$ cat config.mk
export PLATFORM = ihp-sg13g2
export DESIGN_NAME = mips_cpu_bus_arbiter
export DESIGN_NICKNAME = d
export VERILOG_FILES = /design/src/rtl/mips_cpu_bus_arb_pkg.sv /design/src/rtl/mips_cpu_bus_arb_pick.sv /design/src/rtl/mips_cpu_bus_arbiter.sv
export SDC_FILE = /design/constraint.sdc
export NUM_CORES = 1
export LEC_CHECK = 0
export BUFFER_PORTS_ARGS = -buffer_cell sg13g2_buf_2
export CAP_MARGIN = 10
export CORE_UTILIZATION = 41
export DETAILED_ROUTE_END_ITERATION = 10
export GPL_ROUTABILITY_DRIVEN = 0
export GPL_TIMING_DRIVEN = 0
export PLACE_DENSITY_LB_ADDON = 0.05
export SYNTH_ARGS = -nofsm -noshare
export SYNTH_HDL_FRONTEND = slang
export SYNTH_SLANG_ARGS = --single-unit
$ cat constraint.sdc
create_clock -name clk -period 1.7 [get_ports clk]
set_clock_uncertainty 0.1 [all_clocks]
set_input_delay 0.255 -clock clk [delete_from_list [all_inputs] [get_ports clk]]
set_output_delay 0.255 -clock clk [all_outputs]
set_load 0.01 [all_outputs]
$ cat src/rtl/mips_cpu_bus_arb_pkg.sv
// Shared types and constants for the CPU memory-bus arbiter.
// State and owner encodings are used by the top sequencer and the grant picker.
package mips_cpu_bus_arb_pkg;

  typedef enum logic [1:0] {
    IDLE  = 2'd0,
    ISSUE = 2'd1,
    RDATA = 2'd2,
    RESP  = 2'd3
  } state_t;

  typedef enum logic {
    INSTR = 1'b0,
    DATA  = 1'b1
  } owner_t;

  localparam int         BUS_DW = 32;
  localparam logic [3:0] BE_ALL = 4'hF;

endpackage

$ cat src/rtl/mips_cpu_bus_arb_pick.sv
// Combinational grant selection between the fetch and load/store requesters.
// MIPS_BUS_ARB_RR_EN selects round-robin on contention; otherwise DATA always wins.
module mips_cpu_bus_arb_pick
  import mips_cpu_bus_arb_pkg::*;
(
  input  logic i_req,
  input  logic d_req,
  input  logic last_grant,
  output logic grant_valid,
  output logic grant
);

  always_comb begin
    grant_valid = i_req | d_req;
    grant       = INSTR;
`ifdef MIPS_BUS_ARB_RR_EN
    if (i_req && d_req) begin
      // Whoever was not served last takes the contended slot.
      grant = (last_grant == DATA) ? INSTR : DATA;
    end else if (d_req) begin
      grant = DATA;
    end
`else
    if (d_req) begin
      grant = DATA;
    end
`endif
  end

`ifndef MIPS_BUS_ARB_RR_EN
  logic unused_last_grant;
  assign unused_last_grant = last_grant;
`endif

endmodule

$ cat src/rtl/mips_cpu_bus_arbiter.sv
// Shares one Avalon-style memory port between instruction fetch and load/store.
// Arbitration mode is chosen by MIPS_BUS_ARB_RR_EN (round-robin when defined, DATA-first otherwise).
module mips_cpu_bus_arbiter
  import mips_cpu_bus_arb_pkg::*;
#(
  parameter int ADDR_W = 32
)(
  input  logic              clk,
  input  logic              rst_n,

  input  logic              i_read,
  input  logic [ADDR_W-1:0] i_addr,
  output logic              i_waitrequest,
  output logic [BUS_DW-1:0] i_readdata,

  input  logic              d_read,
  input  logic              d_write,
  input  logic [ADDR_W-1:0] d_addr,
  input  logic [3:0]        d_byteenable,
  input  logic [BUS_DW-1:0] d_writedata,
  output logic              d_waitrequest,
  output logic [BUS_DW-1:0] d_readdata,

  output logic              m_read,
  output logic              m_write,
  output logic [ADDR_W-1:0] m_addr,
  output logic [3:0]        m_byteenable,
  output logic [BUS_DW-1:0] m_writedata,
  input  logic              m_waitrequest,
  input  logic [BUS_DW-1:0] m_readdata
);

  state_t state, state_n;
  owner_t owner, owner_n;
  owner_t last_grant, last_grant_n;

  logic grant_valid;
  logic grant;

  logic              m_read_n;
  logic              m_write_n;
  logic [ADDR_W-1:0] m_addr_n;
  logic [3:0]        m_byteenable_n;
  logic [BUS_DW-1:0] m_writedata_n;
  logic              i_waitrequest_n;
  logic              d_waitrequest_n;
  logic [BUS_DW-1:0] i_readdata_n;
  logic [BUS_DW-1:0] d_readdata_n;

  mips_cpu_bus_arb_pick u_pick (
    .i_req       (i_read),
    .d_req       (d_read | d_write),
    .last_grant  (last_grant),
    .grant_valid (grant_valid),
    .grant       (grant)
  );

  // The m_* registers double as the request latches, so the bus sees
  // exactly what was captured in IDLE for the whole transfer.
  always_comb begin
    state_n         = state;
    owner_n         = owner;
    last_grant_n    = last_grant;
    m_read_n        = m_read;
    m_write_n       = m_write;
    m_addr_n        = m_addr;
    m_byteenable_n  = m_byteenable;
    m_writedata_n   = m_writedata;
    i_waitrequest_n = 1'b1;
    d_waitrequest_n = 1'b1;
    i_readdata_n    = i_readdata;
    d_readdata_n    = d_readdata;

    case (state)
      IDLE: begin
        if (grant_valid) begin
          state_n      = ISSUE;
          owner_n      = owner_t'(grant);
          last_grant_n = owner_t'(grant);
          if (grant == DATA) begin
            m_addr_n       = d_addr;
            m_byteenable_n = d_byteenable;
            m_writedata_n  = d_writedata;
            // A simultaneous read+write request is executed as a write only.
            m_write_n      = d_write;
            m_read_n       = ~d_write;
          end else begin
            m_addr_n       = i_addr;
            m_byteenable_n = BE_ALL;
            m_write_n      = 1'b0;
            m_read_n       = 1'b1;
          end
        end
      end

      ISSUE: begin
        if (!m_waitrequest) begin
          m_read_n  = 1'b0;
          m_write_n = 1'b0;
          if (m_read) begin
            state_n = RDATA;
          end else begin
            state_n = RESP;
            if (owner == DATA) d_waitrequest_n = 1'b0;
            else               i_waitrequest_n = 1'b0;
          end
        end
      end

      RDATA: begin
        state_n = RESP;
        if (owner == DATA) begin
          d_readdata_n    = m_readdata;
          d_waitrequest_n = 1'b0;
        end else begin
          i_readdata_n    = m_readdata;
          i_waitrequest_n = 1'b0;
        end
      end

      RESP: begin
        state_n = IDLE;
      end

      default: begin
        state_n = IDLE;
      end
    endcase
  end

  always_ff @(posedge clk or negedge rst_n) begin
    if (!rst_n) begin
      state         <= IDLE;
      owner         <= INSTR;
      last_grant    <= INSTR;
      m_read        <= 1'b0;
      m_write       <= 1'b0;
      m_addr        <= '0;
      m_byteenable  <= '0;
      m_writedata   <= '0;
      i_waitrequest <= 1'b1;
      d_waitrequest <= 1'b1;
      i_readdata    <= '0;
      d_readdata    <= '0;
    end else begin
      state         <= state_n;
      owner         <= owner_n;
      last_grant    <= last_grant_n;
      m_read        <= m_read_n;
      m_write       <= m_write_n;
      m_addr        <= m_addr_n;
      m_byteenable  <= m_byteenable_n;
      m_writedata   <= m_writedata_n;
      i_waitrequest <= i_waitrequest_n;
      d_waitrequest <= d_waitrequest_n;
      i_readdata    <= i_readdata_n;
      d_readdata    <= d_readdata_n;
    end
  end

endmodule

* Yosys cells after proc, flatten, opt, wreduce, memory -nomap -nowiden *
Index checks and enable logic that the tools add are counted.

storage, ports and cells
  bits in registers = 139
  logic and storage cells = 50
  input port bits = 138
  output and inout bits = 136

operators by class
  mux-type cells = 22
  equality and inequality tests = 5
  bitwise operators = 4
  reductions and logical operators = 8

operators by type and width
  kind                                                              count
  32-bit 2-to-1 mux                                                 1
  1-bit 2-to-1 mux                                                  13
  1-bit case mux with 2 select lines                                4
  2-bit case mux with 4 select lines                                1
  2-bit AND reduction                                               4
  3-bit AND reduction                                               2
  2-bit == test (second input constant)                             2
  2-bit 2-to-1 mux                                                  2
  4-bit 2-to-1 mux                                                  1
  2-bit != test (second input constant)                             2
  2-bit by 1-bit == test with 1-bit output (second input constant)  1
  2-bit zero test                                                   1
  1-bit NOT                                                         2
  1-bit bitwise OR                                                  2
  2-bit nonzero test                                                1

* Logic depth before layout (Yosys ltp) *
Gate-level depths: netlist of run 1.

  depth after elaboration = 5
  mapped depth = 6
  gate-level depth less buffers = 3

* Hierarchy *
Synthesis of run 1 repeated with hierarchy kept, for this count alone.

unflattened totals
  cell total of the unflattened synthesis = 361
  area total of the unflattened synthesis = 10601.4 um2

by module, submodules not included
  module                 sequential area each (um2)  times used  area an instance (um2)  cells each
  mips_cpu_bus_arbiter   6809.4                      1           10585.1                 359
  mips_cpu_bus_arb_pick  0.0                         1           16.3                    2

* Least setup slack after synthesis of run 1 *
OpenSTA, ideal clock, no wires.

  kind = input port to flip-flop
  start = input d_write
  end = register m_writedata[10]
  cell stages on the path = 6
  slack = 640 ps
  setup time = 122 ps
  arrival = 838 ps
  required time = 1478 ps
  path through = or2_1 -> buf_4 -> and2_1 -> buf_8 -> buf_16 -> mux2_1

between the ends
  word-level cells in the longest chain between the ends = 3
  elaborated cells on any way between the ends = 4
  those cells by class = mux (1); bitwise (2); reduce/logical (1)

RTL lines
  element                                                      line                                                      RTL
  from (decl)                                                  mips_cpu_bus_arbiter.sv:17                                input logic d_write,
  1-bit bitwise OR (*)                                         mips_cpu_bus_arbiter.sv:52                                .d_req (d_read | d_write),
  1-bit bitwise OR / 1-bit 2-to-1 mux (equally long branches)  mips_cpu_bus_arb_pick.sv:14, mips_cpu_bus_arb_pick.sv:24
  3-bit AND reduction (no source line) (*)                     -
  to (signal assigned)                                         mips_cpu_bus_arbiter.sv:153                               m_writedata <= m_writedata_n;
  to (decl)                                                    mips_cpu_bus_arbiter.sv:28                                output logic [BUS_DW-1:0] m_writedata,

Mark *: on every way between the ends. The rest lies on a longest branch, timed or not.
A chain may end at the register's enable or synchronous reset.

* Worst setup path in the final report of run 1 *
  start = register state[1]
  end = register m_writedata[7]

between the ends
  word-level cells in the longest chain between the ends = 2

RTL lines
  element                               line                         RTL
  from (decl)                           mips_cpu_bus_arbiter.sv:33   state_t state, state_n;
  from (signal assigned)                mips_cpu_bus_arbiter.sv:146  state <= state_n;
  2-bit zero test                       mips_cpu_bus_arbiter.sv:74   case (state)
  3-bit AND reduction (no source line)  -

No other way between the ends.

==> results of run 1 <==
==> flip-flops by register name, indices dropped and copies added, names as in the netlist <==
| signal | flops |
|---|---|
| d_readdata | 32 |
| i_readdata | 32 |
| m_addr | 32 |
| m_writedata | 32 |
| m_byteenable | 4 |
| state | 2 |
| d_waitrequest | 1 |
| i_waitrequest | 1 |
| m_read | 1 |
| m_write | 1 |
| owner | 1 |
==> repair_timing <==
action / 4_1_cts / 5_1_grt
setup endpoints to repair: 0 / 16
endpoints found under the hold margin: 102 / 0
gates resized for setup: 0 / 1
hold buffers: 70 / 0
==> cell families (layout without fill, tap and decap cells) <==
| logic type | after synthesis | count (layout) | synth area share |
|---|---|---|---|
| compound gates | 13 | 13 | 0.01229 |
| buf+inv | 30 | 474 | 0.05676 |
| flops | 139 | 139 | 0.6417 |
| mux | 160 | 160 | 0.2739 |
| simple gates | 15 | 15 | 0.01539 |
==> metal layers <==
metal | track usage | routed length [um] | vias to the layer above
Metal1 | - | - | 2267
Metal2 | 0.2131 | 13820 | 1950
Metal3 | 0.1438 | 11830 | 20
Metal4 | 0 | 96 | 0
Metal5 | 0 | 0 | -
==> worst max-delay path by stage <==
stage | startpoint | endpoint | slack (ps) | cells after the start
finish | state[1] | m_writedata[7] | 190 | 7
global route | state[1] | m_writedata[11] | 110 | 7
CTS | state[1] | m_writedata[11] | 50 | 7
detailed placement | d_write | m_writedata[19] | -120 | 9
global placement | rst_n | d_readdata[20] | -560 | 1
floorplan | d_write | m_writedata[10] | 640 | 6
==> final cells by class <==
class / count / share of cell area
repair buffers: 384 / 0.2435
flip-flops and latches: 139 / 0.4231
inverters: 11 / 0.003720
clock buffers: 49 / 0.09345
multi-input cells: 188 / 0.1989
plain buffers: 19 / 0.03371
clock inverters: 11 / 0.003720
==> cell usage in the layout, fill, tap and decap left out <==
master / instances
a21o_1: 1
a21oi_1: 2
a22oi_1: 5
and2_1: 1
buf_1: 40
buf_16: 22
buf_2: 274
buf_4: 4
buf_8: 42
dfrbpq_1: 139
dlygate4sd3_1: 70
inv_1: 22
mux2_1: 158
mux2_2: 2
nand2_1: 1
nand2b_1: 4
nand2b_2: 1
nor2_2: 2
nor2b_2: 1
nor3_2: 1
o21ai_1: 5
or2_1: 2
or3_1: 1
or4_1: 1
==> metrics by stage <==
step / TNS [ps] / worst slack [ps]
floorplan: 0 / 640.1
global placement: -71460 / -557.8
detailed placement: -1839 / -120.8
CTS: 0 / 52.44
global route: 0 / 107.9
finish: 0 / 188.9
==> critical path: cells and delay by family (launching register included) <==
family,cells,cell delay [ps]
mux,1,220
buf+inv,4,600
simple gates,2,260
flops,1,220
==> where the power goes <==
part	internal (W)	total [W]	switching [W]
Clock	0.00280	0.00397	0.00117
Sequential	0.00666	0.00721	0.000545
Combinational	0.00231	0.00383	0.00152
Total	0.0118	0.0150	0.00323
==> metrics.md, run 1 <==
| Metric | Value |
|---|---|
| Fin. Hold Viols | `0` |
| First-pass GRT wire length | `37.25 mm` |
| Routed wire length | `25.75 mm` |
| Count leader, synth | `mux2_1` |
| WS Path Type | `reg -> reg` |
| Slew headroom | `0.8964` |
| Final instance area | `0.01610 mm2` |
| Synth cell count leaders | `158 x mux2_1, 139 x dfrbpq_1, 11 x inv_1` |
| Total power | `0.01501 W` |
| Core area | `0.02545 mm2` |
| Yosys warnings | `1` |
| Seq/Total Area, Yosys | `0.6417` |
| RSZ-0062 raised after global routing | `no` |
| Mapped Area | `0.01061 mm2` |
| Area leader, netlist | `dfrbpq_1` |
| Fin Hold WS | `31.22 ps` |
| Vias per inst | `5.290` |
| Crit-path slowest cell | `dfrbpq_1` |
| CP startpoint kind | `flop` |
| VDD IR max | `17.47 mV` |
| Worst R2R End | `m_writedata[7]` |
| Non-filler cells, final | `801` |
| Longest Clk Path Bufs | `3` |
| CP Cell Sequence | `nor2_2 > and2_1 > buf_8 > buf_2 > buf_16 > buf_1 > mux2_1` |
| Syn_nets | `495` |
| DRT iter0 DRCs | `103` |
| FF-to-FF path depth | `7` |
| Worst min path class | `in -> reg` |
| Total die area | `0.03837 mm2` |
| Slew @ Worst Pin | `259.8 ps` |
| Max Cap Viol | `0` |
| Hold_sp | `i_read` |
| Slew Viols, Final | `0` |
| Die height | `195.9 um` |
| Pwr dens | `932.6 mW/mm2` |
| Multi-input gate area | `0.003201 mm2` |
| Vias in the first global route | `4,934` |
| Required @ worst endpoint | `1850 ps` |
| Initial antenna violation count | `0` |
| Diodes inserted | `0` |
| Crit. End Element | `flop` |
| Largest net degree at the start of global routing | `17` |
| N_taps | `0` |
| Prevailing post-synth register cell | `dfrbpq_1` |
| Area contributors post-synth | `dfrbpq_1 64%, mux2_1 27%, buf_16 2.6%` |
| WP data arrival | `1660 ps` |
| Rows | `42` |
| Yosys reg bits | `139` |
| TritonCTS clock tree | `done` |
| Port Buffers | `273` |
| Area growth, synth to finish | `51.67%` |
| Fin crit period | `1511 ps` |
| Share of layout cells above drive strength 1 | `0.4357` |
| 1st-pass router iterations | `4` |
| Setup violators final | `0` |
| Final worst-path cycle share | `0.8889` |
| Static leakage | `753.6 nW` |
| Register area | `0.006809 mm2` |
| Max-fanout violation count | `1` |
| Clock Latency Late Sink | `360 ps` |
| Post-route DRC | `0` |
| Syn Inst Count | `357` |
| CP max stage delay | `220 ps` |
| Reg-to-reg critical path startpoint | `state[1]` |
| Clock tree root buffer cell | `buf_8` |
| Clock sinks | `139` |
| Via count | `4,237` |
| Max Clock Freq | `0.6618 GHz` |
| Post-DP Area | `0.01338 mm2` |
| Hold endpoint | `state[0]` |
| Hold Crit Depth | `3` |
| Total GRT Usage | `0.08741` |
| R2R setup slack | `190 ps` |
| Post-CTS Setup Bufs | `0` |
| Failing checks | `fanout limit` |
| Share of the synthesized area in the top cell type | `0.6417` |
| Worst-path clk slew | `20 ps` |
| TritonCTS buffer count | `49` |
| Routed Antenna Nets | `0` |
| Status | `finished, violations left` |
| Final core utilization | `0.6324` |
| Fill count | `1,181` |
| Initial core utilization | `0.4170` |
| Global route overflow | `0` |
| Final Net Count | `930` |
| Synth Area per Inst | `29.73 um2` |
| Dpl cells | `670` |
| Crit Path Max Fanout | `8` |
| I/O pin cnt | `274` |
| Die Width | `195.9 um` |
| Synth unique cells | `21` |
| DP HPWL | `19.72 mm` |
| Routed wire per std cell | `32.15 um` |
| Max H-tree Level | `5` |
No activity file was read; power rests on OpenSTA's default activity.
==> run 2, diff against run 1 <==
--- a/config.mk
+++ b/config.mk
@@ -7,7 +7,8 @@
 export LEC_CHECK = 0
 export BUFFER_PORTS_ARGS = -buffer_cell sg13g2_buf_2
 export CAP_MARGIN = 10
-export CORE_UTILIZATION = 41
+export CORE_UTILIZATION = 52
+export CTS_CLUSTER_DIAMETER = 100
 export DETAILED_ROUTE_END_ITERATION = 10
 export GPL_ROUTABILITY_DRIVEN = 0
 export GPL_TIMING_DRIVEN = 0
==> metrics.md, run 2 (synthesis results as in run 1) <==
| Metric | Value |
|---|---|
| Final core utilization | `0.8065 (+0.1742)` |
| First-pass GRT wire length | `38.80 mm (+4.2%)` |
| Max-fanout violation count | `1 (unchanged)` |
| Global route overflow | `0 (unchanged)` |
| Metal4 WL | `298 um (+210%)` |
| TritonCTS buffer count | `49 (unchanged)` |
| Area growth, synth to finish | `51.53% (about the same)` |
| Required @ worst endpoint | `1840 ps (about the same)` |
| Setup violators final | `0 (unchanged)` |
| WS Path Type | `reg -> reg` |
| Post-route DRC | `0 (unchanged)` |
| Share of layout cells above drive strength 1 | `0.4368 (+0.001091)` |
| Routed wire length | `26.74 mm (+3.8%)` |
| R2R setup slack | `170 ps (-20 ps)` |
| Hold_sp | `d_write` |
| Fin. Hold Viols | `0 (unchanged)` |
| Static leakage | `433.8 nW (-42%)` |
| TritonCTS clock tree | `done` |
| Largest net degree at the start of global routing | `17 (unchanged)` |
| Vias in the first global route | `4,988 (+1.1%)` |
| DRT iter0 DRCs | `190 (+84%)` |
| Worst-path clk slew | `20 ps (about the same)` |
| Max H-tree Level | `5 (unchanged)` |
| Die Width | `177.9 um (-9.2%)` |
| Clock Latency Late Sink | `360 ps (about the same)` |
| Routed Antenna Nets | `0 (unchanged)` |
| N_taps | `0 (unchanged)` |
| Int Power | `0.01178 W (about the same)` |
| Clock power share | `0.264 (about the same)` |
| Max Cap Viol | `0 (unchanged)` |
| Sw Ratio | `0.2217 (+0.006443)` |
| Reg-to-reg critical path startpoint | `state[1]` |
| Sequential power share | `0.480 (about the same)` |
| Vias per inst | `5.481 (+3.6%)` |
| Clock sinks | `139 (unchanged)` |
| Worst min path class | `in -> reg` |
| Crit Path Max Fanout | `8 (unchanged)` |
| RSZ-0062 raised after global routing | `no` |
| Failing checks | `fanout limit` |
| Fin crit period | `1527 ps (+15.76 ps)` |
| DP HPWL | `18.84 mm (-4.5%)` |
| Total die area | `0.03163 mm2 (-18%)` |
| Dpl cells | `669 (-0.15%)` |
| Slew Viols, Final | `0 (unchanged)` |
| Initial core utilization | `0.5323 (+0.1153)` |
| Via count | `4,379 (+3.4%)` |
| WP data arrival | `1670 ps (about the same)` |
| Most frequent cells in the layout | `274 x buf_2, 158 x mux2_1, 139 x dfrbpq_1` |
| VDD IR max | `9.868 mV (-44%)` |
| Metal2 wire length | `15.40 mm (+11%)` |
| Pwr dens | `941.1 mW/mm2 (+0.91%)` |
| Final Net Count | `928 (-0.22%)` |
| Fill count | `630 (-47%)` |
| Status | `finished, violations left` |
| Initial antenna violation count | `0 (unchanged)` |
| I/O pin cnt | `274 (unchanged)` |
| Total GRT Usage | `0.1117 (+0.02429)` |
| Slew headroom | `0.8907 (-0.005681)` |
| Max Clock Freq | `0.6549 GHz (-1.0%)` |
| Routed wl Metal3 | `11.03 mm (-6.8%)` |
| Hold endpoint | `m_read` |
| Port Buffers | `273 (unchanged)` |
| Core area | `0.01994 mm2 (-22%)` |
| FF-to-FF path depth | `7 (unchanged)` |
| Routed wire per std cell | `33.46 um (+4.1%)` |
| Crit. End Element | `flop` |
| Die height | `177.9 um (-9.2%)` |
| CP startpoint kind | `flop` |
| Longest Clk Path Bufs | `3 (unchanged)` |
| Commonest non-fill, non-tap cell in the layout | `buf_2` |
| Non-filler cells, final | `799 (-0.25%)` |
| Final worst-path cycle share | `0.8982 (+0.009271)` |
| Rows | `37 (-12%)` |
| Clock tree root buffer cell | `buf_8` |
| Slew @ Worst Pin | `274.1 ps (+14.25 ps)` |
| Final TNS setup | `0 ps (unchanged)` |
| Worst R2R End | `m_writedata[9]` |
| Diodes inserted | `0 (unchanged)` |
| Comb power frac | `0.256 (about the same)` |
| Switching pwr | `0.003355 W (+3.8%)` |
| 1st-pass router iterations | `4 (unchanged)` |
| Hold Crit Depth | `3 (unchanged)` |
run 2: cell count changes in the layout (fill, tap and decap cells not counted):
cell | before | now
buf_1 | 40 | 38
run 2: final cells by class:
class / instances / area (um2) / share of cell area
flip-flops and latches: 139 / 6809 / 0.4234
repair buffers: 382 / 3905 / 0.2428
multi-input cells: 188 / 3201 / 0.1990
clock buffers: 49 / 1504 / 0.09354
plain buffers: 19 / 542.5 / 0.03374
clock inverters: 11 / 59.88 / 0.003723
inverters: 11 / 59.88 / 0.003723
run 2: worst max-delay path by stage:
stage / from / cells past startpoint / slack [ps] / to
floorplan: d_write / 6 / 640 / m_writedata[10]
global placement: rst_n / 1 / -530 / i_readdata[17]
detailed placement: d_write / 9 / -140 / m_writedata[24]
CTS: state[1] / 7 / 30 / m_writedata[14]
global route: state[1] / 7 / 100 / m_writedata[16]
finish: state[1] / 7 / 170 / m_writedata[9]
run 2: stage by stage:
stage / instance area [um2] / worst slack (ps) / power (W) / hold WS [ps]
3_3_place_gp: 13090 / -532.2 / 0.01085 / 184.4
5_1_grt: 16080 / 97.52 / 0.01571 / 8.824
4_1_cts: 16080 / 31.00 / 0.01507 / 14.74
6_report: 16080 / 173.1 / 0.01513 / 28.04
2_1_floorplan: 10610 / 640.1 / 0.009135 / 162.1
3_5_place_dp: 13370 / -140.5 / 0.01099 / 193.8
run 2: timing repair:
action,CTS,global route
hold endpoints to repair,99,0
setup endpoints to repair,0,21
hold buffers,70,0
gates resized for setup,0,1
setup buffers,0,0
run 2: power groups by stage:
stage	sequential, W	combinational (W)	clock [W]
finish	0.00726	0.00387	0.00400
global route	0.00739	0.00413	0.00418
CTS	0.00723	0.00386	0.00398
detailed placement	0.00723	0.00376	0
global placement	0.00721	0.00365	0
floorplan	0.00745	0.00169	0
run 2: metal layers:
layer / track usage / vias up / share of wire
Metal1: - / 2275 / -
Metal2: 0.2931 / 2064 / 0.58
Metal3: 0.1654 / 40 / 0.41
Metal4: 0.002142 / 0 / 0.011
Metal5: 0 / - / 0
run 2: worst max-delay path: stages, from the launching register on:
cell and delay (ps):
dfrbpq_1 210, nor2_2 130, and2_1 130, buf_8 80
buf_2 190, buf_16 130, buf_1 210, mux2_1 230
==> run 3, diff against run 2 <==
==> constraint.sdc (replaced) <==
create_clock -name clk -period 1.7 [get_ports clk]
set_clock_uncertainty 0.1 [all_clocks]
set_input_delay 0.34 -clock clk [delete_from_list [all_inputs] [get_ports clk]]
set_output_delay 0.34 -clock clk [all_outputs]
set_load 0.01 [all_outputs]
==> metrics.md, run 3 (synthesis results as in run 1) <==
| Metric | Value |
|---|---|
| Status | `finished, violations left` |
| Failing checks | `fanout limit` |
| Fin. Hold Viols | `0 (unchanged)` |
| Sequential power share | `0.486 (+0.006)` |
| Initial core utilization | `0.5323 (unchanged)` |
| Global route overflow | `0 (unchanged)` |
| Max Cap Viol | `0 (unchanged)` |
| Max H-tree Level | `5 (unchanged)` |
| Max-fanout violation count | `1 (unchanged)` |
| Vias in the first global route | `4,602 (-7.7%)` |
| TritonCTS clock tree | `done` |
| CP Launch Point | `state[1]` |
| N_taps | `0 (unchanged)` |
| CP Depth | `7 (unchanged)` |
| Slew @ Worst Pin | `272.7 ps (-1.350 ps)` |
| Most frequent cells in the layout | `274 x buf_2, 158 x mux2_1, 139 x dfrbpq_1` |
| Via count | `3,951 (-9.8%)` |
| Routed Antenna Nets | `0 (unchanged)` |
| Vias per inst | `5.420 (-1.1%)` |
| VDD IR max | `18.01 mV (+82%)` |
| Final core utilization | `0.7492 (-0.05733)` |
| Max Clock Freq | `0.6651 GHz (+1.6%)` |
| Rows | `37 (unchanged)` |
| Initial antenna violation count | `0 (unchanged)` |
| TritonCTS buffer count | `49 (unchanged)` |
| CP Cell Sequence | `nor2_2 > and2_1 > buf_8 > buf_2 > buf_16 > buf_1 > mux2_1` |
| WP data arrival | `1640 ps (-30 ps)` |
| Number of buffers and inverters on the critical path | `4 (unchanged)` |
| Crit-path slowest cell | `dfrbpq_1` |
| Die Width | `177.9 um (unchanged)` |
| Core area | `0.01994 mm2 (unchanged)` |
| Largest net degree at the start of global routing | `17 (unchanged)` |
| Fin Hold WS | `49.16 ps (+21.11 ps)` |
| Worst min path class | `in -> reg` |
| Reg-to-reg critical path startpoint | `state[1]` |
| CP startpoint kind | `flop` |
| Static leakage | `471.1 nW (+8.6%)` |
| Final worst-path cycle share | `0.8844 (-0.01377)` |
| Worst R2R End | `m_writedata[14]` |
| Total die area | `0.03163 mm2 (unchanged)` |
| Required @ worst endpoint | `1840 ps (about the same)` |
| Crit Path Max Fanout | `8 (unchanged)` |
| WS Path Type | `reg -> reg` |
| PostCTS Resize Cnt | `0 (unchanged)` |
| FF-to-FF path depth | `7 (unchanged)` |
| Share of layout cells above drive strength 1 | `0.4787 (+0.04194)` |
| Register area | `0.006809 mm2 (unchanged)` |
| Routed wire per std cell | `32.09 um (-4.1%)` |
| Clock tree root buffer cell | `buf_8` |
| Commonest non-fill, non-tap cell in the layout | `buf_2` |
| CP max stage delay | `210 ps (-20 ps)` |
| Post-route DRC | `0 (unchanged)` |
| Slew Viols, Final | `0 (unchanged)` |
| Total GRT Usage | `0.09720 (-0.01450)` |
| Port Buffers | `273 (unchanged)` |
| First-pass GRT wire length | `33.86 mm (-13%)` |
| Hold_buf cts | `0 (-100%)` |
| Fin crit period | `1503 ps (-23.42 ps)` |
| Pwr dens | `994.4 mW/mm2 (+5.7%)` |
| Int Power | `0.01169 W (-0.75%)` |
| Diodes inserted | `0 (unchanged)` |
| Crit. End Element | `flop` |
| Worst setup endpoint | `m_writedata[14]` |
| Clock power share | `0.265 (about the same)` |
| Setup violators final | `0 (unchanged)` |
| Sw Ratio | `0.2130 (-0.008726)` |
| Area growth, synth to finish | `40.76%` |
| Post-CTS Setup Bufs | `0 (unchanged)` |
| Slew headroom | `0.8912 (about the same)` |
| DRT iter0 DRCs | `141 (-26%)` |
| 1st-pass router iterations | `4 (unchanged)` |
| R2R setup slack | `200 ps (+20 ps)` |
| DP HPWL | `18.84 mm (unchanged)` |
| Final Net Count | `858 (-7.5%)` |
| Clock sinks | `139 (unchanged)` |
| Routed wire length | `23.40 mm (-12%)` |
| Comb power frac | `0.249 (-0.007)` |
| RSZ-0062 raised after global routing | `no` |
| Switching pwr | `0.003164 W (-5.7%)` |
| Multi-input gate area | `0.003201 mm2 (unchanged)` |
| Longest Clk Path Bufs | `3 (unchanged)` |
| Die height | `177.9 um (unchanged)` |
| Worst-path clk slew | `30 ps (about the same)` |
| Fill count | `755 (+20%)` |
| Crit path max-delay family | `buffers and inverters` |
| Clock Latency Late Sink | `360 ps (about the same)` |
| I/O pin cnt | `274 (unchanged)` |
## run 3: cell types whose count changed in the layout (fill, tap and decap cells not counted)
cell           previous run  this run
dlygate4sd3_1            70         0
## run 3: worst min path at each step
stage               startpoint              end  slack, ps  depth (start not counted)
2_1_floorplan            owner    i_waitrequest        160                          1
3_3_place_gp   m_byteenable[0]  m_byteenable[0]        180                          2
3_5_place_dp   m_byteenable[0]  m_byteenable[0]        190                          2
4_1_cts        d_byteenable[1]  m_byteenable[1]         30                          3
5_1_grt        d_byteenable[3]  m_byteenable[3]         30                          3
6_report       d_byteenable[0]  m_byteenable[0]         50                          3
## run 3: power groups by stage
| stage | combinational (W) | clock (W) | sequential [W] |
|---|---|---|---|
| global placement | 0.00365 | 0 | 0.00721 |
| detailed placement | 0.00376 | 0 | 0.00723 |
| global route | 0.00396 | 0.00414 | 0.00736 |
| CTS | 0.00376 | 0.00398 | 0.00723 |
| floorplan | 0.00169 | 0 | 0.00745 |
| finish | 0.00370 | 0.00394 | 0.00721 |
## run 3: final cells by class
cell class              count  area share
clock buffers              49      0.1007
multi-input cells         188      0.2143
flip-flops and latches    139      0.4558
inverters                  11    0.004008
repair buffers            312      0.1849
plain buffers              19     0.03632
clock inverters            11    0.004008
## run 3: metrics by stage
stage	setup slack (ps)	instance area, um2	power, W	TNS, ps	cells
final	196.6	14940	0.01485	0	729
after global routing	109.0	14940	0.01546	0	729
after CTS	31.00	14940	0.01497	0	729
after detailed placement	-225.5	13370	0.01099	-4638	669
after global placement	-617.2	13090	0.01085	-79350	630
after floorplan	555.1	10610	0.009135	0	357
## run 3: worst reg2reg max path, stage by stage (launching register included)
cell and delay, ps:
dfrbpq_1 210, nor2_2 130, and2_1 130, buf_8 80, buf_2 190, buf_16 130, buf_1 200, mux2_1 210
## run 3: layer usage
layer,routed length (um),part of all wire,GRT usage,vias up
Metal5,0,0,0,-
Metal4,235,0.010,0.001142,0
Metal3,10390,0.44,0.1561,28
Metal2,12780,0.55,0.2401,1800
Metal1,-,-,-,2123
